### config.mk
export PLATFORM = asap7
export DESIGN_NAME = bcd_serial_adder_flat
export DESIGN_NICKNAME = d
export VERILOG_FILES = /design/src/rtl/bcd_serial_adder_if.sv /design/src/rtl/bcd_serial_adder.sv /design/src/flat_wrapper.sv
export SDC_FILE = /design/constraint.sdc
export NUM_CORES = 1
export LEC_CHECK = 0
export ABC_AREA = 1
export BUFFER_PORTS_ARGS = -buffer_cell BUFx2_ASAP7_75t_R
export CORE_ASPECT_RATIO = 0.7
export CORE_UTILIZATION = 58
export CORNER = BC
export CTS_CLUSTER_DIAMETER = 20
export DETAILED_ROUTE_END_ITERATION = 8
export PLACE_DENSITY = 0.81
export SETUP_SLACK_MARGIN = 20.0
export SKIP_LAST_GASP = 1
export SYNTH_ARGS = -nofsm -noshare
export SYNTH_HDL_FRONTEND = slang
export SYNTH_SLANG_ARGS = --single-unit
export TNS_END_PERCENT = 10
### constraint.sdc
# times in ps, capacitances in fF
create_clock -name clk -period 440 [get_ports clk]
set_input_delay 66 -clock clk [delete_from_list [all_inputs] [get_ports clk]]
set_output_delay 66 -clock clk [all_outputs]
set_load 3 [all_outputs]
### src/rtl/bcd_serial_adder_if.sv
// Operand/result bundle for the serial packed-BCD adder.
// No latency of its own: plain wires between requester and adder.
// Flow control is start/busy/done; the requester waits for done before the next start.
interface bcd_serial_adder_if #(
  parameter int DIGITS = 4
);
  // request side
  logic                  start;
  logic [4*DIGITS-1:0]   a;
  logic [4*DIGITS-1:0]   b;
  logic                  cin;
  // status / result side
  logic                  busy;
  logic                  done;
  logic [4*DIGITS-1:0]   sum;
  logic                  cout;
  logic                  err;

  // requester drives operands and start, observes status and result
  modport master (
    output start, a, b, cin,
    input  busy, done, sum, cout, err
  );

  // adder consumes operands and start, drives status and result
  modport slave (
    input  start, a, b, cin,
    output busy, done, sum, cout, err
  );
endinterface

### src/rtl/bcd_serial_adder.sv
// Multi-digit packed-BCD adder, one decimal digit per clock through one digit-add-and-correct stage.
// Latency: DIGITS+2 cycles start edge to done (2 cycles when an operand has a non-BCD digit).
// No queueing: start is ignored while busy or during the done cycle; results hold until the next done.
module bcd_serial_adder #(
  parameter int DIGITS = 4
) (
  input logic              clk,
  input logic              rst_n,
  bcd_serial_adder_if.slave bus
);

  localparam int W  = 4 * DIGITS;
  // index needs at least one bit even when there is a single digit
  localparam int IW = (DIGITS > 1) ? $clog2(DIGITS) : 1;
  localparam logic [IW-1:0] LAST_IDX = IW'(DIGITS - 1);

  localparam logic [1:0] S_IDLE = 2'd0;
  localparam logic [1:0] S_RUN  = 2'd1;
  localparam logic [1:0] S_FIN  = 2'd2;

  logic [1:0]    state;
  logic [W-1:0]  a_q;
  logic [W-1:0]  b_q;
  logic          c_q;       // decimal carry between digits, seeded with cin
  logic [IW-1:0] idx;
  logic [W-1:0]  res_q;     // digits accumulated during RUN
  logic          err_pend;  // operand check failed, FIN reports error

  logic          busy_q;
  logic          done_q;
  logic [W-1:0]  sum_q;
  logic          cout_q;
  logic          err_q;

  logic          ops_ok;
  logic [3:0]    dig_a;
  logic [3:0]    dig_b;
  logic [4:0]    dig_t;
  logic [3:0]    dig_s;
  logic          dig_c;

  // every nibble of both incoming operands must be a legal BCD digit (0..9)
  always_comb begin
    ops_ok = 1'b1;
    for (int i = 0; i < DIGITS; i++) begin
      if ((bus.a[4*i +: 4] > 4'd9) || (bus.b[4*i +: 4] > 4'd9)) begin
        ops_ok = 1'b0;
      end
    end
  end

  // pick the current digit of each captured operand
  always_comb begin
    dig_a = 4'd0;
    dig_b = 4'd0;
    for (int i = 0; i < DIGITS; i++) begin
      if (idx == IW'(i)) begin
        dig_a = a_q[4*i +: 4];
        dig_b = b_q[4*i +: 4];
      end
    end
  end

  // binary digit sum (0..19), then +6 correction when it leaves the decimal range
  always_comb begin
    dig_t = {1'b0, dig_a} + {1'b0, dig_b} + {4'd0, c_q};
    if (dig_t > 5'd9) begin
      dig_s = dig_t[3:0] + 4'd6;
      dig_c = 1'b1;
    end else begin
      dig_s = dig_t[3:0];
      dig_c = 1'b0;
    end
  end

  // sequencer: capture in IDLE, one digit per edge in RUN, publish results in FIN
  always_ff @(posedge clk or negedge rst_n) begin
    if (!rst_n) begin
      state    <= S_IDLE;
      a_q      <= '0;
      b_q      <= '0;
      c_q      <= 1'b0;
      idx      <= '0;
      res_q    <= '0;
      err_pend <= 1'b0;
      busy_q   <= 1'b0;
      done_q   <= 1'b0;
      sum_q    <= '0;
      cout_q   <= 1'b0;
      err_q    <= 1'b0;
    end else begin
      done_q <= 1'b0;
      case (state)
        S_IDLE: begin
          // the done cycle is already IDLE; a start there is dropped, not queued
          if (bus.start && !done_q) begin
            a_q      <= bus.a;
            b_q      <= bus.b;
            c_q      <= bus.cin;
            idx      <= '0;
            busy_q   <= 1'b1;
            err_pend <= !ops_ok;
            state    <= ops_ok ? S_RUN : S_FIN;
          end
        end
        S_RUN: begin
          for (int i = 0; i < DIGITS; i++) begin
            if (idx == IW'(i)) begin
              res_q[4*i +: 4] <= dig_s;
            end
          end
          c_q <= dig_c;
          if (idx == LAST_IDX) begin
            state <= S_FIN;
          end else begin
            idx <= idx + 1'b1;
          end
        end
        S_FIN: begin
          if (err_pend) begin
            sum_q  <= '0;
            cout_q <= 1'b0;
            err_q  <= 1'b1;
          end else begin
            sum_q  <= res_q;
            cout_q <= c_q;
            err_q  <= 1'b0;
          end
          done_q <= 1'b1;
          busy_q <= 1'b0;
          state  <= S_IDLE;
        end
        default: begin
          state  <= S_IDLE;
          busy_q <= 1'b0;
        end
      endcase
    end
  end

  assign bus.busy = busy_q;
  assign bus.done = done_q;
  assign bus.sum  = sum_q;
  assign bus.cout = cout_q;
  assign bus.err  = err_q;

endmodule

### src/flat_wrapper.sv
// flat-port wrapper written by rule: the top's interface ports become plain ports
module bcd_serial_adder_flat 
#(
  parameter int DIGITS = 4
)
  (clk, rst_n, bus_start, bus_a, bus_b, bus_cin, bus_busy, bus_done, bus_sum, bus_cout, bus_err);
  bcd_serial_adder_if #(.DIGITS(DIGITS)) bus_i ();
  input logic clk;
  input logic rst_n;
  input wire logic [$bits(bus_i.start)-1:0] bus_start;
  input wire logic [$bits(bus_i.a)-1:0] bus_a;
  input wire logic [$bits(bus_i.b)-1:0] bus_b;
  input wire logic [$bits(bus_i.cin)-1:0] bus_cin;
  output wire logic [$bits(bus_i.busy)-1:0] bus_busy;
  output wire logic [$bits(bus_i.done)-1:0] bus_done;
  output wire logic [$bits(bus_i.sum)-1:0] bus_sum;
  output wire logic [$bits(bus_i.cout)-1:0] bus_cout;
  output wire logic [$bits(bus_i.err)-1:0] bus_err;
  assign bus_i.start = bus_start;
  assign bus_i.a = bus_a;
  assign bus_i.b = bus_b;
  assign bus_i.cin = bus_cin;
  assign bus_busy = bus_i.busy;
  assign bus_done = bus_i.done;
  assign bus_sum = bus_i.sum;
  assign bus_cout = bus_i.cout;
  assign bus_err = bus_i.err;
  bcd_serial_adder #(.DIGITS(DIGITS)) u_core (.clk(clk), .rst_n(rst_n), .bus(bus_i));
endmodule
### asap7_excerpts/config.mk
# From asap7/config.mk (excerpt)
# The design's config.mk overrides what is set with ?=.
export DONT_USE_CELLS          = *x1p*_ASAP7* *xp*_ASAP7*
export DONT_USE_CELLS          += SDF* ICG*
export MIN_ROUTING_LAYER       ?= M2
export MIN_CLK_ROUTING_LAYER   ?= M4
export MAX_ROUTING_LAYER       ?= M7
### asap7_excerpts/tech.lef
# From asap7/lef/asap7_tech_1x_201209.lef (excerpt)
LAYER M1
  TYPE ROUTING ;
  DIRECTION VERTICAL ;
  PITCH 0.036 ;
  WIDTH 0.018 ;
END M1
LAYER M2
  TYPE ROUTING ;
  DIRECTION HORIZONTAL ;
  WIDTH 0.018 ;
  PITCH 0.045 0.036 ;
END M2
LAYER M3
  TYPE ROUTING ;
  DIRECTION VERTICAL ;
  PITCH 0.036 ;
  WIDTH 0.018 ;
END M3
LAYER M4
  TYPE ROUTING ;
  DIRECTION HORIZONTAL ;
  PITCH 0.048 ;
  WIDTH 0.024 ;
END M4
LAYER M5
  TYPE ROUTING ;
  DIRECTION VERTICAL ;
  PITCH 0.048 ;
  WIDTH 0.024 ;
END M5
LAYER M6
  TYPE ROUTING ;
  DIRECTION HORIZONTAL ;
  PITCH 0.064 ;
  WIDTH 0.032 ;
END M6
LAYER M7
  TYPE ROUTING ;
  DIRECTION VERTICAL ;
  PITCH 0.064 ;
  WIDTH 0.032 ;
  TYPE ROUTING ;
  DIRECTION VERTICAL ;
END M7
# From asap7/lef/asap7sc7p5t_28_R_1x_220121a.lef (excerpt)
SITE asap7sc7p5t
  CLASS CORE ;
  SIZE 0.054 BY 0.270 ;
END asap7sc7p5t
### asap7_excerpts/setRC.tcl
# From asap7/setRC.tcl (excerpt)
# Resistance in kohm and capacitance in fF, per um of wire. Final timing uses extracted values instead.
set_layer_rc -layer M2 -resistance 4.62311E-02 -capacitance 1.84542E-01
set_layer_rc -layer M3 -resistance 3.63251E-02 -capacitance 1.53955E-01
set_layer_rc -layer M4 -resistance 2.03083E-02 -capacitance 1.89434E-01
set_layer_rc -layer M5 -resistance 1.93005E-02 -capacitance 1.71593E-01
set_layer_rc -layer M6 -resistance 1.18619E-02 -capacitance 1.76146E-01
set_layer_rc -layer M7 -resistance 1.25311E-02 -capacitance 1.47030E-01
set_wire_rc -signal -resistance 3.23151E-02 -capacitance 1.73323E-01
set_wire_rc -clock -resistance 5.13971E-02 -capacitance 1.44549E-01
### asap7_excerpts/cells.lib
/* An excerpt, not the whole library; the values are those that the flow read. It holds, for a
   selection of cell families, the type with the most total area after synthesis of run 1. It also
   covers part of the worst setup path after synthesis of run 1. Some of that path's arcs have their
   delay table, in full. Of an arc's conditions, only those that set its delay on the path are kept.
   The other tables are samples, cut to their first index points. All files have the units and
   conditions of the first. Everything else is left out. */
/* asap7/lib/NLDM/asap7sc7p5t_AO_RVT_FF_nldm_211120.lib.gz */
library (asap7sc7p5t_AO_RVT_FF_nldm_211120) {
  delay_model : table_lookup;
  capacitive_load_unit (1,ff);
  leakage_power_unit : "1pW";
  time_unit : "1ps";
  voltage_unit : "1V";
  nom_temperature : 0;
  nom_voltage : 0.77;
  operating_conditions (PVT_0P77V_0C) {
    process : 1;
    temperature : 0;
    voltage : 0.77;
  }
  lu_table_template (delay_template_7x7_x1) {
    variable_1 : input_net_transition;
    variable_2 : total_output_net_capacitance;
  }
  cell (AO21x1_ASAP7_75t_R) {
    area : 0.08748;
    leakage_power () {
      value : 82.0151;
    }
    pin (Y) {
      direction : output;
      function : "(A1 * A2) + (B)";
      max_capacitance : 46.08;
    }
    pin (A1) {
      direction : input;
      capacitance : 0.620008;
      rise_capacitance : 0.620008;
      fall_capacitance : 0.611597;
    }
    pin (A2) {
      direction : input;
      capacitance : 0.634173;
      rise_capacitance : 0.634173;
      fall_capacitance : 0.634001;
    }
    pin (B) {
      direction : input;
      capacitance : 0.634463;
      rise_capacitance : 0.626818;
      fall_capacitance : 0.634463;
    }
  }
  cell (AOI21x1_ASAP7_75t_R) {
    area : 0.11664;
    pin (Y) {
      direction : output;
      function : "(!A1 * !B) + (!A2 * !B)";
      max_capacitance : 23.04;
      timing () {
        related_pin : "A1";
        timing_sense : negative_unate;
        timing_type : combinational;
        cell_fall (delay_template_7x7_x1) {
          index_1 ("5, 10, 20, 40, 80, 160, 320");
          index_2 ("0.36, 0.72, 1.44, 2.88, 5.76, 11.52, 23.04");
          values ( \
            "5.51302, 6.27538, 7.81533, 10.717, 16.4825, 28.006, 50.8797", \
            "6.77372, 7.69023, 9.24866, 12.1756, 17.986, 29.4438, 52.3248", \
            "8.44254, 9.59539, 11.6772, 15.1407, 21.0177, 32.4802, 55.4342", \
            "10.4824, 11.9973, 14.7353, 19.315, 26.7816, 38.7361, 61.7303", \
            "13.1093, 15.0136, 18.5546, 24.4104, 34.1951, 49.7309, 74.2689", \
            "16.2209, 18.8144, 23.2146, 30.9291, 43.7946, 63.9627, 95.6894", \
            "19.7663, 23.1971, 29.0165, 39.1292, 55.4806, 82.2676, 123.431" \
          );
        }
      }
    }
    pin (A1) {
      direction : input;
      capacitance : 1.23979;
      rise_capacitance : 1.22328;
      fall_capacitance : 1.23979;
    }
    pin (A2) {
      direction : input;
      capacitance : 1.08977;
      rise_capacitance : 1.08884;
      fall_capacitance : 1.08977;
    }
    pin (B) {
      direction : input;
      capacitance : 1.24162;
      rise_capacitance : 1.24162;
      fall_capacitance : 1.23913;
    }
  }
}
/* asap7/lib/NLDM/asap7sc7p5t_SIMPLE_RVT_FF_nldm_211120.lib.gz */
library (asap7sc7p5t_SIMPLE_RVT_FF_nldm_250407) {
  lu_table_template (delay_template_7x7) {
    variable_1 : input_net_transition;
    variable_2 : total_output_net_capacitance;
  }
  power_lut_template (power_template_7x7) {
    variable_1 : input_transition_time;
    variable_2 : total_output_net_capacitance;
  }
  cell (NOR2x1_ASAP7_75t_R) {
    area : 0.08748;
    cell_leakage_power : 45.8729;
    leakage_power () {
      value : 45.8729;
    }
    pin (Y) {
      direction : output;
      function : "(!A * !B)";
      max_capacitance : 46.08;
      internal_power () {
        related_pin : "B";
        rise_power (power_template_7x7) {
          index_1 ("5, 10");
          index_2 ("0.72, 1.44");
          values ( \
            "0.582777, 0.596245", \
            "0.567803, 0.578972" \
          );
        }
      }
    }
    pin (A) {
      direction : input;
      capacitance : 1.08944;
      rise_capacitance : 1.05275;
      fall_capacitance : 1.08944;
    }
    pin (B) {
      direction : input;
      capacitance : 1.10419;
      rise_capacitance : 1.10419;
      fall_capacitance : 1.10223;
    }
  }
  cell (XOR2x2_ASAP7_75t_R) {
    area : 0.16038;
    pin (Y) {
      direction : output;
      function : "(A * !B) + (!A * B)";
      max_capacitance : 92.16;
      timing () {
        related_pin : "A";
        timing_sense : positive_unate;
        timing_type : combinational;
        when : "!B";
        cell_fall (delay_template_7x7) {
          index_1 ("5, 10, 20, 40, 80, 160, 320");
          index_2 ("1.44, 2.88, 5.76, 11.52, 23.04, 46.08, 92.16");
          values ( \
            "18.7489, 21.3266, 25.5636, 32.9249, 46.6309, 73.4954, 126.992", \
            "20.2846, 22.86, 27.0952, 34.4645, 48.1726, 75.0396, 128.57", \
            "23.4707, 26.0325, 30.2648, 37.6291, 51.3328, 78.2185, 131.709", \
            "28.8609, 31.5017, 35.8033, 43.1942, 56.9436, 83.8125, 137.337", \
            "36.4853, 39.239, 43.6695, 51.2201, 65.0607, 91.9903, 145.508", \
            "47.3014, 50.3441, 55.0196, 62.7482, 76.6215, 103.519, 157.153", \
            "63.3813, 66.7317, 71.8856, 79.9796, 93.9777, 120.892, 174.429" \
          );
        }
      }
    }
    pin (A) {
      direction : input;
      capacitance : 0.995826;
      rise_capacitance : 0.918719;
      fall_capacitance : 0.995826;
    }
    pin (B) {
      direction : input;
      capacitance : 1.08174;
      rise_capacitance : 1.08174;
      fall_capacitance : 1.0752;
    }
  }
}
/* asap7/lib/NLDM/asap7sc7p5t_SEQ_RVT_FF_nldm_220123.lib */
library (asap7sc7p5t_SEQ_RVT_FF_nldm_220123) {
  power_lut_template (passive_power_template_7x1) {
    variable_1 : input_transition_time;
  }
  cell (DFFASRHQNx1_ASAP7_75t_R) {
    area : 0.37908;
    leakage_power () {
      value : 190.671;
    }
    pin (QN) {
      direction : output;
      function : "IQN";
      max_capacitance : 46.08;
    }
    pin (CLK) {
      direction : input;
      capacitance : 0.503152;
      rise_capacitance : 0.503152;
      fall_capacitance : 0.502958;
      internal_power () {
        when : "(!D * !RESETN * !SETN * !QN)";
        rise_power (passive_power_template_7x1) {
          index_1 ("5, 10, 20");
          values ( \
            "0.3345, 0.32966, 0.324972" \
          );
        }
      }
    }
    pin (D) {
      direction : input;
      capacitance : 0.623429;
      rise_capacitance : 0.623429;
      fall_capacitance : 0.620511;
    }
    pin (RESETN) {
      direction : input;
      capacitance : 0.802909;
      rise_capacitance : 0.802909;
      fall_capacitance : 0.800303;
    }
    pin (SETN) {
      direction : input;
      capacitance : 1.16446;
      rise_capacitance : 1.16211;
      fall_capacitance : 1.16446;
    }
    ff (IQN,IQNN) {
      clear : "!SETN";
      clocked_on : "CLK";
      next_state : "!D";
      preset : "!RESETN";
    }
  }
}
After elaboration in Yosys (flattened, before gate mapping) --
Index checks and enable logic that the tools add are counted.
Word-level totals: register bits 74, bits of input ports 36, output and inout port bits 20, logic and storage cells 85
Operators by class: order comparisons 9, bitwise logic cells 1, reduce and logical (&&, ||, !) cells 19, add/sub/neg operators 4, multiplexer cells 29, equality and inequality tests 8
Operators by type and width (number):
- two-way mux 4 bit | 9
- > comparator 4 bit (second input constant) | 8
- two-way mux 16 bit | 1
- AND reduction 2 bit | 8
- two-way mux 1 bit | 10
- two-way mux 2 bit | 5
- case mux 2 bit (2 select lines) | 2
- == test 2 bit (second input constant) | 3
- adder 4 x 4 -> 5 bit | 1
- adder 5 x 1 -> 5 bit | 1
- > comparator 5 x 4 -> 1 bit (second input constant) | 1
- adder 4 x 3 -> 4 bit (second input constant) | 1
- == test 2 x 1 -> 1 bit (second input constant) | 2
- zero test 2 bit | 2
- logical OR 1 bit | 4
- inequality test 2 x 1 -> 1 bit (second input constant) | 2
- case mux 1 bit (2 select lines) | 2
- AND reduction 3 bit | 1
- adder 2 x 1 -> 2 bit (second input constant) | 1
- zero test 1 bit | 2
- inequality test 2 bit (second input constant) | 1
- nonzero test 2 bit | 1
- logical AND 1 bit | 1
- inverter 1 bit | 1

Logic depth before layout (Yosys ltp) --
Gate-level depths: netlist of run 1.
word-level depth 10, mapped depth 14, depth with buffers taken out 13

Worst setup path after synthesis of run 1 --
OpenSTA, ideal clock, no wires.
path kind reg2reg, start point register u_core.idx[1], end point register u_core.res_q[9], buffers on the path 1, setup slack 98.0 ps, required time 425.0 ps, period minus slack after synthesis 342.0 ps, stages on the path, launching flop included 13, arrival time 327.0 ps, setup time 15.0 ps, cells stage by stage DFFASRHQNx1 > BUFx6f > NOR2x1 > AO22x1 > AO221x1 > FAx1 > OA21x2 > OAI21x1 > FAx1 > INVx1 > AOI21x1 > XOR2x2 > AOI21x1
Between the ends: longest elaborated chain between the ends 9, elaborated cells on any way between the ends 18, classes of those cells 3 x add/sub; 1 x order compare; 3 x eq/ne; 9 x mux; 2 x reduce/logical
Ends and longest elaborated chain:
- start: declaration | line bcd_serial_adder.sv:25 | logic [IW-1:0] idx;
- start signal: assignment | line bcd_serial_adder.sv:116 | idx <= idx + 1'b1;
- zero test 2 bit | line bcd_serial_adder.sv:57 | if (idx == IW'(i)) begin
- two-way mux 4 bit (4 in a row) | line bcd_serial_adder.sv:57
- adder 4 x 4 -> 5 bit | line bcd_serial_adder.sv:66 | dig_t = {1'b0, dig_a} + {1'b0, dig_b} + {4'd0, c_q};
- adder 5 x 1 -> 5 bit | line bcd_serial_adder.sv:66
- adder 4 x 3 -> 4 bit or > comparator 5 x 4 -> 1 bit (tied branches) | line bcd_serial_adder.sv:68, bcd_serial_adder.sv:67
- two-way mux 4 bit | line bcd_serial_adder.sv:67 | if (dig_t > 5'd9) begin
- end signal: indexed assignment | line bcd_serial_adder.sv:109 | res_q[4*i +: 4] <= dig_s;
- end: declaration | line bcd_serial_adder.sv:26 | logic [W-1:0] res_q;
Several ways; a longest one is shown, not always the timed one. A chain may end at the register's enable or synchronous reset.

Worst setup path in the final report of run 1 --
start point register u_core.idx[0], end point register u_core.res_q[13]
Same word-level chain as after synthesis.

Cells and area after synthesis of run 1, for the excerpt's cell types --
Cells by type:
- DFFASRHQNx1 | number 74, area 28.052 um2
- NOR2x1 | number 55, area 4.811 um2
- AO21x1 | number 47, area 4.112 um2
- AOI21x1 | number 20, area 2.333 um2
- XOR2x2 | number 1, area 0.160 um2
- other types (25) | number 174, area 15.659 um2
- all cells | number 371, area 55.127 um2

Slew, load and delay along the worst setup path after synthesis of run 1 --
OpenSTA, ideal clock, no wires.
Launch: path kind reg2reg, clock arrival at the launching flip-flop 0.0 ps
Arcs:
- DFFASRHQNx1 | arc CLK -> QN, edges rise -> rise, input transition 0.0 ps, load capacitance 3.56 fF, cell delay 47.1 ps, arrival at the output 47.1 ps
- BUFx6f | arc A -> Y, edges rise -> rise, input transition 31.3 ps, load capacitance 12.20 fF, cell delay 22.3 ps, arrival at the output 69.3 ps
- NOR2x1 | arc A -> Y, edges rise -> fall, input transition 16.1 ps, load capacitance 3.17 fF, cell delay 16.4 ps, arrival at the output 85.7 ps
- AO22x1 | arc B1 -> Y, edges fall -> fall, input transition 21.3 ps, load capacitance 0.53 fF, cell delay 22.2 ps, arrival at the output 107.9 ps
- AO221x1 | arc C -> Y, edges fall -> fall, input transition 7.5 ps, load capacitance 1.65 fF, cell delay 24.7 ps, arrival at the output 132.6 ps
- FAx1 | arc CI -> CON, edges fall -> rise, input transition 13.4 ps, load capacitance 2.89 fF, cell delay 27.5 ps, arrival at the output 160.2 ps
- OA21x2 | arc A1 -> Y, edges rise -> rise, input transition 48.3 ps, load capacitance 1.08 fF, cell delay 24.7 ps, arrival at the output 184.9 ps
- OAI21x1 | arc A2 -> Y, edges rise -> fall, input transition 8.7 ps, load capacitance 1.65 fF, cell delay 8.8 ps, arrival at the output 193.7 ps
- FAx1 | arc CI -> SN, edges fall -> fall, input transition 15.6 ps, load capacitance 3.13 fF, cell delay 59.8 ps, arrival at the output 253.4 ps
- INVx1 | arc A -> Y, edges fall -> rise, input transition 50.5 ps, load capacitance 1.85 fF, cell delay 18.7 ps, arrival at the output 272.1 ps
- AOI21x1 | arc A1 -> Y, edges rise -> fall, input transition 22.9 ps, load capacitance 3.22 fF, cell delay 16.5 ps, arrival at the output 288.6 ps
- XOR2x2 | arc A -> Y, edges fall -> fall, input transition 21.9 ps, load capacitance 4.36 fF, cell delay 28.7 ps, arrival at the output 317.3 ps
- AOI21x1 | arc A2 -> Y, edges fall -> rise, input transition 16.7 ps, load capacitance 0.62 fF, cell delay 9.7 ps, arrival at the output 327.0 ps
End of the path: arrival time 327.0 ps, required time 425.0 ps, setup slack 98.0 ps

==> flow_summary.toml, run 1 <==
[sta]
worstMarginPinSlew_ps = 178
finalClockSkew_ps = 2.95
fin_tns_setup_ps = 0
slew_violations = 0
holdWs_ps = 31.3
setup_viol = 0
max_slew_margin_pct = 44.3
rsz0062_at_grt = "no"
period_share_pct = 91.0
fin_crit_ps = 400
fin_ws_ps = 39.6
hold_viol = 0
max_freq_ghz = 2.50

[die]
io_pins = 56
initial_core_util_pct = 60.6
die_w_um = 13.7
die_h_um = 10.2
core_um2 = 90.9
die_area_um2 = 139
rows = 29

[clock_tree]
cts_setup_buffers = 0
cts_htree_levels = 3
cts_root_buf = "BUFx4"
clk_latency_ps = 46
cts_sinks = 74
clockBufferDepth = 2
tritoncts = "built"
cts_resized = 0
cts_hold_buf = 0
numCtsBuffers = 9
clk_pin_slew_ps = 16

[critical_path]
cpLargestDelayFamily = "compound AO/OA/AOI/OAI gates"
critPathRequiredTime_ps = 472
path_cells = "INVx3 -> NOR2x1 -> AO22x1 -> AO221x1 -> FAx1 -> OA21x2 -> OAI21x1 -> FAx1 -> INVx1 -> AOI21x1 -> XOR2x2 -> AOI21x1"
cp-end-kind = "flop"
crit_type = "reg -> reg"
critPathLaunchType = "flop"
cpPeakStageDelay_ps = 73
cp.arrival_ps = 433
crit_path_max_fanout = 7
crit_path_top_delay_cell = "DFFASRHQNx1"
critical_path_buf_inv_count = 2

[place]
place_area_um2 = 63.2
numPortBuffers = 55
routabilityCongestion = 0.578
post-place-ws_ps = 47.6
dp_hpwl_um = 806

[grt]
grt.overflow.total = 0
grt_pass1_wl_mm = 1.72
grt_max_degree = 54
grtUsageTotal_pct = 10.1
grt_pass1_vias = 3471

[synthesis]
ys.warnings.count = 1
post-synth-top-count-cell = "DFFASRHQNx1"
ys.flop_type = "DFFASRHQNx1"
ys_ff_latch = 74
ys_seq_area_share_pct = 50.9
synth_cell_types = 30
syn_area_um2 = 55.1
synth.area.top_cells = "DFFASRHQNx1, NOR2x1, AO21x1, OAI21x1, INVx1"
syn_inst = 371
yosysTopAreaCellShare_pct = 50.9
synthArstFlopShare_pct = 100
avgSynthCellArea_um2 = 0.149
synthTopCellsByCount = "DFFASRHQNx1, INVx1, NOR2x1, AO21x1, OAI21x1"
yosysTopAreaCell = "DFFASRHQNx1"

[drt]
via_per_inst = 6.73
drt_iter0_drc = 167
wire_per_inst_um = 1.89
dr_wl_m4_um = 138
m2Wirelength_um = 401
drtPass1Iterations = 4
vias = 3756
drc = 0
antenna_left = 0
wl_mm = 1.06
wl_m3_um = 480

[layout]
n_antenna_cell = 0
layout.nets = 538
final_cell_area_um2 = 64.6
final_core_util_pct = 71.1
drive_above_1_share_pct = 19.8
synthToLayoutAreaGrowth_pct = 17.2

[job]
max_cap_viol_count = 0

[power]
peakVddDrop_v = 0.00339
p_per_area_nw_per_um2 = 13100
p_leak_nw = 27.8

[min_path]
min_path_type = "in -> reg"

[outcome]
status = "complete, no violations"
[state kept, by name (all words and copies together) (netlist names)]
register         cells
u_core.c_q           1
u_core.bus.err       1
u_core.b_q          16
u_core.bus.sum      16
u_core.idx           2
u_core.bus.done      1
u_core.state         2
u_core.err_pend      1
u_core.res_q        16
u_core.bus.busy      1
u_core.a_q          16
u_core.bus.cout      1
[cells in the final DEF, fill, tap and decap left out]
cell         count
AO221x1          2
OA22x2           3
DFFASRHQNx1     74
AOI21x1         20
AND2x2           6
NOR2x2           4
INVx3            2
AOI22x1          3
INVx2            2
BUFx4            9
AO22x1          18
TIEHIx1         74
INVx1           60
NAND2x2          3
NOR2x1          54
BUFx8            3
NAND2x1         13
XOR2x2           1
AO32x1           3
AND2x4           2
AND3x1           2
BUFx3            3
OA21x2           5
AND4x1           1
FAx1             3
AND5x1           2
BUFx2           55
OAI21x1         23
NOR3x1           1
OA221x2          1
AO21x1          47
OAI22x1          1
[final timing paths]
check,start,end,slack [ps],depth (start not counted)
max in group asynchronous,rst_n,u_core.res_q[6]$_DFFE_PN0P_,294,2
worst min-delay path,bus_b[0],u_core.b_q[0]$_DFFE_PN0P_,31,2
min in group asynchronous,rst_n,u_core.b_q[10]$_DFFE_PN0P_,50,1
worst max-delay path,u_core.idx[0]$_DFFE_PN0P_,u_core.res_q[13]$_DFFE_PN0P_,40,12
worst max register to register,u_core.idx[0]$_DFFE_PN0P_,u_core.res_q[13]$_DFFE_PN0P_,40,12
worst min register to register,u_core.bus.err$_DFFE_PN0P_,u_core.bus.err$_DFFE_PN0P_,40,1
[cells by family (layout without fill, tap and decap cells)]
logic type / after synthesis / count (layout) / synth area share [%]
buffers and inverters: 78 / 134 / 7.35
adders and majority gates: 3 / 3 / 1.11
and+or+nand+nor: 88 / 88 / 15.1
DFF: 74 / 74 / 50.9
AOI/OAI and AO/OA: 126 / 126 / 25.2
other: 1 / 74 / 0.0793
xor gates and xnor gates: 1 / 1 / 0.291
[metal layers]
layer	vias up	track usage (%)	part of all wire, %
M7	-	0	0
M5	0	3.07	3.4
M6	0	0	0
M3	272	17.9	45
M2	2058	25.2	38
M1	1383	-	-
M4	43	3.63	13
[stage by stage]
step | total power, mW | std cells
finish | 0.849 | 558
global placement | 0.684 | 546
detailed placement | 0.693 | 546
CTS | 0.848 | 558
global route | 0.875 | 558
floorplan | 0.638 | 444
[report_power, final]
group / total (mW) / switching [mW] / leakage [nW] / internal (mW)
clock: 0.158 / 0.0787 / 1.14 / 0.0792
combinational: 0.394 / 0.249 / 18.7 / 0.145
sequential: 0.297 / 0.0417 / 8.02 / 0.255
total: 0.849 / 0.369 / 27.8 / 0.479
[area by class of cell]
class	instances	area (µm²)
Tap cell	58	1.69
Sequential cell	74	28.1
Clock buffer	12	1.44
Fill cell	473	26.3
Multi-Input combinational cell	218	23.0
Inverter	64	2.89
Tie cell	74	3.24
Timing Repair Buffer	58	4.27
No activity file was read; power rests on OpenSTA's default activity.
==> run 2: changes to the inputs <==
ABC_AREA = unset   (was 1)
==> flow_summary.toml, run 2 <==
[synthesis]
synthArstFlopShare_pct = 100
syn_area_um2 = 55.8
ys.flop_type = "DFFASRHQNx1"
syn_inst = 378
yosysTopAreaCellShare_pct = 50.3
ys_seq_area_share_pct = 50.3
yosysTopAreaCell = "DFFASRHQNx1"
ys.warnings.count = 1
ys_ff_latch = 74
synthTopCellsByCount = "DFFASRHQNx1, INVx1, AO21x1, NAND2x1, NOR2x1"
synth.area.top_cells = "DFFASRHQNx1, AO21x1, NAND2x1, OAI21x1, OA21x2"
synth_cell_types = 27
avgSynthCellArea_um2 = 0.147
post-synth-top-count-cell = "DFFASRHQNx1"

[power]
p_per_area_nw_per_um2 = 12900
p_leak_nw = 30.1
peakVddDrop_v = 0.00374
power_mw = 0.839

[sta]
slew_violations = 0
hold_viol = 0
rsz0062_at_grt = "no"
max_slew_margin_pct = 23.4
period_share_pct = 88.2
fin_crit_ps = 388
setup_viol = 0
worstMarginPinSlew_ps = 245
fin_tns_setup_ps = 0
max_freq_ghz = 2.58
finalClockSkew_ps = 3.66

[die]
rows = 30
core_um2 = 94.5
die_area_um2 = 140
die_h_um = 10.2
initial_core_util_pct = 59.0
io_pins = 56
die_w_um = 13.7

[clock_tree]
cts_hold_buf = 0
cts_setup_buffers = 0
cts_htree_levels = 3
tritoncts = "built"
cts_sinks = 74
cts_resized = 0
clk_pin_slew_ps = 19
clk_latency_ps = 48
clockBufferDepth = 2
numCtsBuffers = 9
cts_root_buf = "BUFx4"

[grt]
grt_pass1_vias = 3470
grtUsageTotal_pct = 9.54
grt_max_degree = 75
grt_pass1_wl_mm = 1.70
grt.overflow.total = 0

[critical_path]
crit_path_top_delay_cell = "FAx1"
crit_path_max_fanout = 12
cp.arrival_ps = 432
cpLargestDelayFamily = "compound AO/OA/AOI/OAI gates"
critical_path_buf_inv_count = 2
cp-end-kind = "flop"
worstReg2RegStart = "u_core.idx[0]$_DFFE_PN0P_"
path_cells = "BUFx3 -> INVx1 -> OA211x2 -> AO21x1 -> FAx1 -> MAJx2 -> OA21x2 -> AOI21x1 -> FAx1 -> AO21x1 -> OR4x1 -> OA211x2"
cpPeakStageDelay_ps = 73
critPathRequiredTime_ps = 484
crit_type = "reg -> reg"
critPathLaunch = "u_core.idx[0]$_DFFE_PN0P_"
critPathLaunchType = "flop"

[drt]
wl_mm = 1.03
drt_iter0_drc = 106
m2Wirelength_um = 402
vias = 3852
via_per_inst = 6.82
wire_per_inst_um = 1.82
dr_wl_m4_um = 141
wl_m3_um = 445
drc = 0
antenna_left = 0
drtPass1Iterations = 4

[layout]
mostFrequentLayoutCells = "DFFASRHQNx1, TIEHIx1, BUFx2, INVx1, AO21x1"
final_core_util_pct = 68.9
final_cell_area_um2 = 65.1
n_antenna_cell = 0
layout.nets = 539
synthToLayoutAreaGrowth_pct = 16.8
nFillCells = 520
drive_above_1_share_pct = 27.1

[min_path]
min_from = "bus_a[8]"
min_path_type = "in -> reg"

[place]
routabilityCongestion = 0.552
dp_hpwl_um = 764
place_area_um2 = 63.3
numPortBuffers = 55

[outcome]
status = "complete, no violations"

[job]
max_cap_viol_count = 0
==> run 2: changes by cell type after synthesis, sizes merged, moves of 14 or more <==
cell   previous run  this run
INV              64        43
AND3              2        16
OA21              5        24
OA211             0        16
AOI21            20         1
NAND2            16        32
AO22             18         0
OR3               0        24
NOR2             58        27
==> run 2: per-stage QoR <==
stage | hold WS [ps] | instances | setup slack (ps)
after floorplan | 36.9 | 451 | 42.4
after global placement | 37.7 | 549 | 65.3
after detailed placement | 38.0 | 549 | 58.4
after CTS | 28.0 | 565 | 54.7
after global routing | 26.1 | 565 | 43.1
final | 28.3 | 565 | 52.1
==> run 2: final timing paths <==
path                                                  end  slack (ps)  cells after the start
max                          u_core.res_q[14]$_DFFE_PN0P_          52                     12
max reg2reg                  u_core.res_q[14]$_DFFE_PN0P_          52                     12
min reg2reg                u_core.bus.sum[15]$_DFFE_PN0P_          38                      1
max in group asynchronous   u_core.bus.sum[7]$_DFFE_PN0P_         327                      1
min                             u_core.a_q[8]$_DFFE_PN0P_          28                      2
min in group asynchronous       u_core.b_q[0]$_DFFE_PN0P_          63                      1
==> run 2: cell type report <==
type,instances,area (µm²),area share (%)
sequential,74,28.1,43.1
multi-input combinational,239,24.0,36.8
timing repair buffer,59,4.36,6.70
tie,74,3.24,4.97
inverter,43,1.88,2.89
tap,60,1.75,2.69
clock buffer,12,1.46,2.24
clock inverter,4,0.394,0.605
==> run 2: logic make-up (layout without fill, tap and decap cells) <==
kind of cell	count (synthesis)	after routing	share of synthesized area [%]
AOI/OAI and AO/OA	111	111	21.6
adders and majority gates	4	4	1.33
buffers and inverters	64	118	6.59
DFF	74	74	50.3
other	1	74	0.0785
and+or+nand+nor	124	124	20.1
==> run 2: where the power goes <==
part | internal [mW] | total (mW) | switching (mW)
Sequential | 0.260 | 0.298 | 0.0374
Combinational | 0.155 | 0.356 | 0.201
Clock | 0.0891 | 0.185 | 0.0964
==> run 2: routing by layer <==
metal / vias to the layer above / share of wire [%] / global-route usage [%]
M4: 44 / 14 / 3.68
M2: 2082 / 39 / 24.5
M3: 292 / 43 / 16.3
M7: - / 0 / 0
M6: 0 / 0 / 0
M5: 2 / 3.5 / 2.84
M1: 1432 / - / -
==> run 3: changes to the inputs <==
REMOVE_ABC_BUFFERS = 1   (was unset)
==> flow_summary.toml, run 3 (synthesized netlist as in run 2, its figures left out) <==
[outcome]
status = "complete, no violations"

[sta]
finalClockSkew_ps = 3.44
setup_viol = 0
period_share_pct = 91.4
worstMarginPinSlew_ps = 250
fin_tns_setup_ps = 0
fin_crit_ps = 402
slew_violations = 0
hold_viol = 0
max_slew_margin_pct = 21.8
max_freq_ghz = 2.49
rsz0062_at_grt = "no"

[grt]
grt_max_degree = 75
grt_pass1_vias = 3528
grt_pass1_wl_mm = 1.70
grtUsageTotal_pct = 9.56
grt.overflow.total = 0

[clock_tree]
cts_resized = 0
numCtsBuffers = 9
cts_setup_buffers = 0
clockBufferDepth = 2
cts_root_buf = "BUFx4"
cts_htree_levels = 3
cts_sinks = 74
tritoncts = "built"
cts_hold_buf = 0
clk_pin_slew_ps = 17
clk_latency_ps = 48

[layout]
nFillCells = 497
synthToLayoutAreaGrowth_pct = 16.7
drive_above_1_share_pct = 27.0
layout.nets = 538
mostFrequentLayoutCells = "DFFASRHQNx1, TIEHIx1, BUFx2, INVx1, AO21x1"
n_antenna_cell = 0
final_cell_area_um2 = 65.1

[drt]
wire_per_inst_um = 1.81
vias = 3883
wl_mm = 1.02
antenna_left = 0
drtPass1Iterations = 4
drt_iter0_drc = 80
via_per_inst = 6.88
drc = 0

[job]
max_cap_viol_count = 0

[power]
p_per_area_nw_per_um2 = 12900
p_leak_nw = 30.1
peakVddDrop_v = 0.00311

[place]
numPortBuffers = 55
routabilityCongestion = 0.588
place_area_um2 = 63.2
dp_hpwl_um = 765

[die]
core_um2 = 94.5
die_h_um = 10.2
rows = 30
die_w_um = 13.7
initial_core_util_pct = 59.0
io_pins = 56
die_area_um2 = 140

[critical_path]
rr_worst_depth = 11
crit_path_max_fanout = 15
critPathRequiredTime_ps = 483
r2r_slack_ps = 38
path_cells = "INVx1 -> OAI21x1 -> AO21x1 -> FAx1 -> MAJx2 -> OA21x2 -> AOI21x1 -> FAx1 -> AO21x1 -> OR4x1 -> OA211x2"
cpPeakStageDelay_ps = 78
endpoint = "u_core.res_q[6]$_DFFE_PN0P_"
cp.arrival_ps = 445
critPathLaunchType = "flop"
crit_path_top_delay_cell = "DFFASRHQNx1"
critPathLaunch = "u_core.idx[1]$_DFFE_PN0P_"
worstReg2RegStart = "u_core.idx[1]$_DFFE_PN0P_"
crit_type = "reg -> reg"
cp-end-kind = "flop"
r2r-end = "u_core.res_q[6]$_DFFE_PN0P_"

[min_path]
min_path_type = "in -> reg"
## run 3: cell types whose count changed in the layout (fill, tap and decap cells not counted)
cell / previous run / this run
BUFx12: 2 / 1
BUFx3: 4 / 3
INVx5: 3 / 0
BUFx8: 0 / 3
BUFx2: 56 / 55
INVx3: 0 / 2
## run 3: worst min path at each step
stage                                               end  cells after the start  slack [ps]                          start
after CTS                     u_core.a_q[4]$_DFFE_PN0P_                      2          29                       bus_a[4]
after detailed placement  u_core.bus.sum[1]$_DFFE_PN0P_                      1          38  u_core.bus.sum[1]$_DFFE_PN0P_
after global placement    u_core.bus.sum[0]$_DFFE_PN0P_                      1          38  u_core.bus.sum[0]$_DFFE_PN0P_
after floorplan           u_core.bus.sum[0]$_DFFE_PN0P_                      1          37  u_core.bus.sum[0]$_DFFE_PN0P_
after global routing          u_core.a_q[4]$_DFFE_PN0P_                      2          27                       bus_a[4]
final                         u_core.a_q[4]$_DFFE_PN0P_                      2          30                       bus_a[4]
## run 3: cell type report
| type | instances | area, µm² | area share, % |
|---|---|---|---|
| Sequential cell | 74 | 28.1 | 43.1 |
| Clock buffer | 13 | 1.68 | 2.58 |
| Tap cell | 60 | 1.75 | 2.69 |
| Multi-Input combinational cell | 239 | 24.0 | 36.9 |
| Tie cell | 74 | 3.24 | 4.97 |
| Clock inverter | 3 | 0.233 | 0.358 |
| Timing Repair Buffer | 58 | 4.27 | 6.56 |
| Inverter | 43 | 1.88 | 2.89 |
## run 3: stage by stage
stage	worst slack (ps)	instances	power, mW	hold slack [ps]	util [%]
4_1_cts	42.1	564	0.840	29.2	68.9
3_3_place_gp	56.4	548	0.648	37.8	66.9
5_1_grt	26.4	564	0.867	26.7	68.9
6_report	37.9	564	0.840	29.8	68.9
3_5_place_dp	44.1	548	0.655	38.0	66.9
2_1_floorplan	25.1	430	0.600	36.9	-
## run 3: critical path, delay by kind of cell (launching register included)
kind                     cells  cell delay, ps
adder cells (fa/ha/maj)      3             128
buffers and inverters        1              41
AND/OR/NAND/NOR              1              28
flip-flops                   1              78
AO/OA/AOI/OAI                6             120
## run 3: metal layers
| metal | wire length [µm] | global-route usage [%] |
|---|---|---|
| M2 | 396 | 23.5 |
| M3 | 455 | 17.3 |
| M4 | 137 | 3.65 |
| M5 | 33 | 2.72 |
| M6 | 1 | 0 |
| M7 | 0 | 0 |
## run 3: power breakdown
group / internal, mW / leakage, nW / switching [mW]
clock: 0.0981 / 1.53 / 0.0899
combinational: 0.154 / 20.5 / 0.202
sequential: 0.260 / 8.05 / 0.0363
total: 0.512 / 30.1 / 0.328
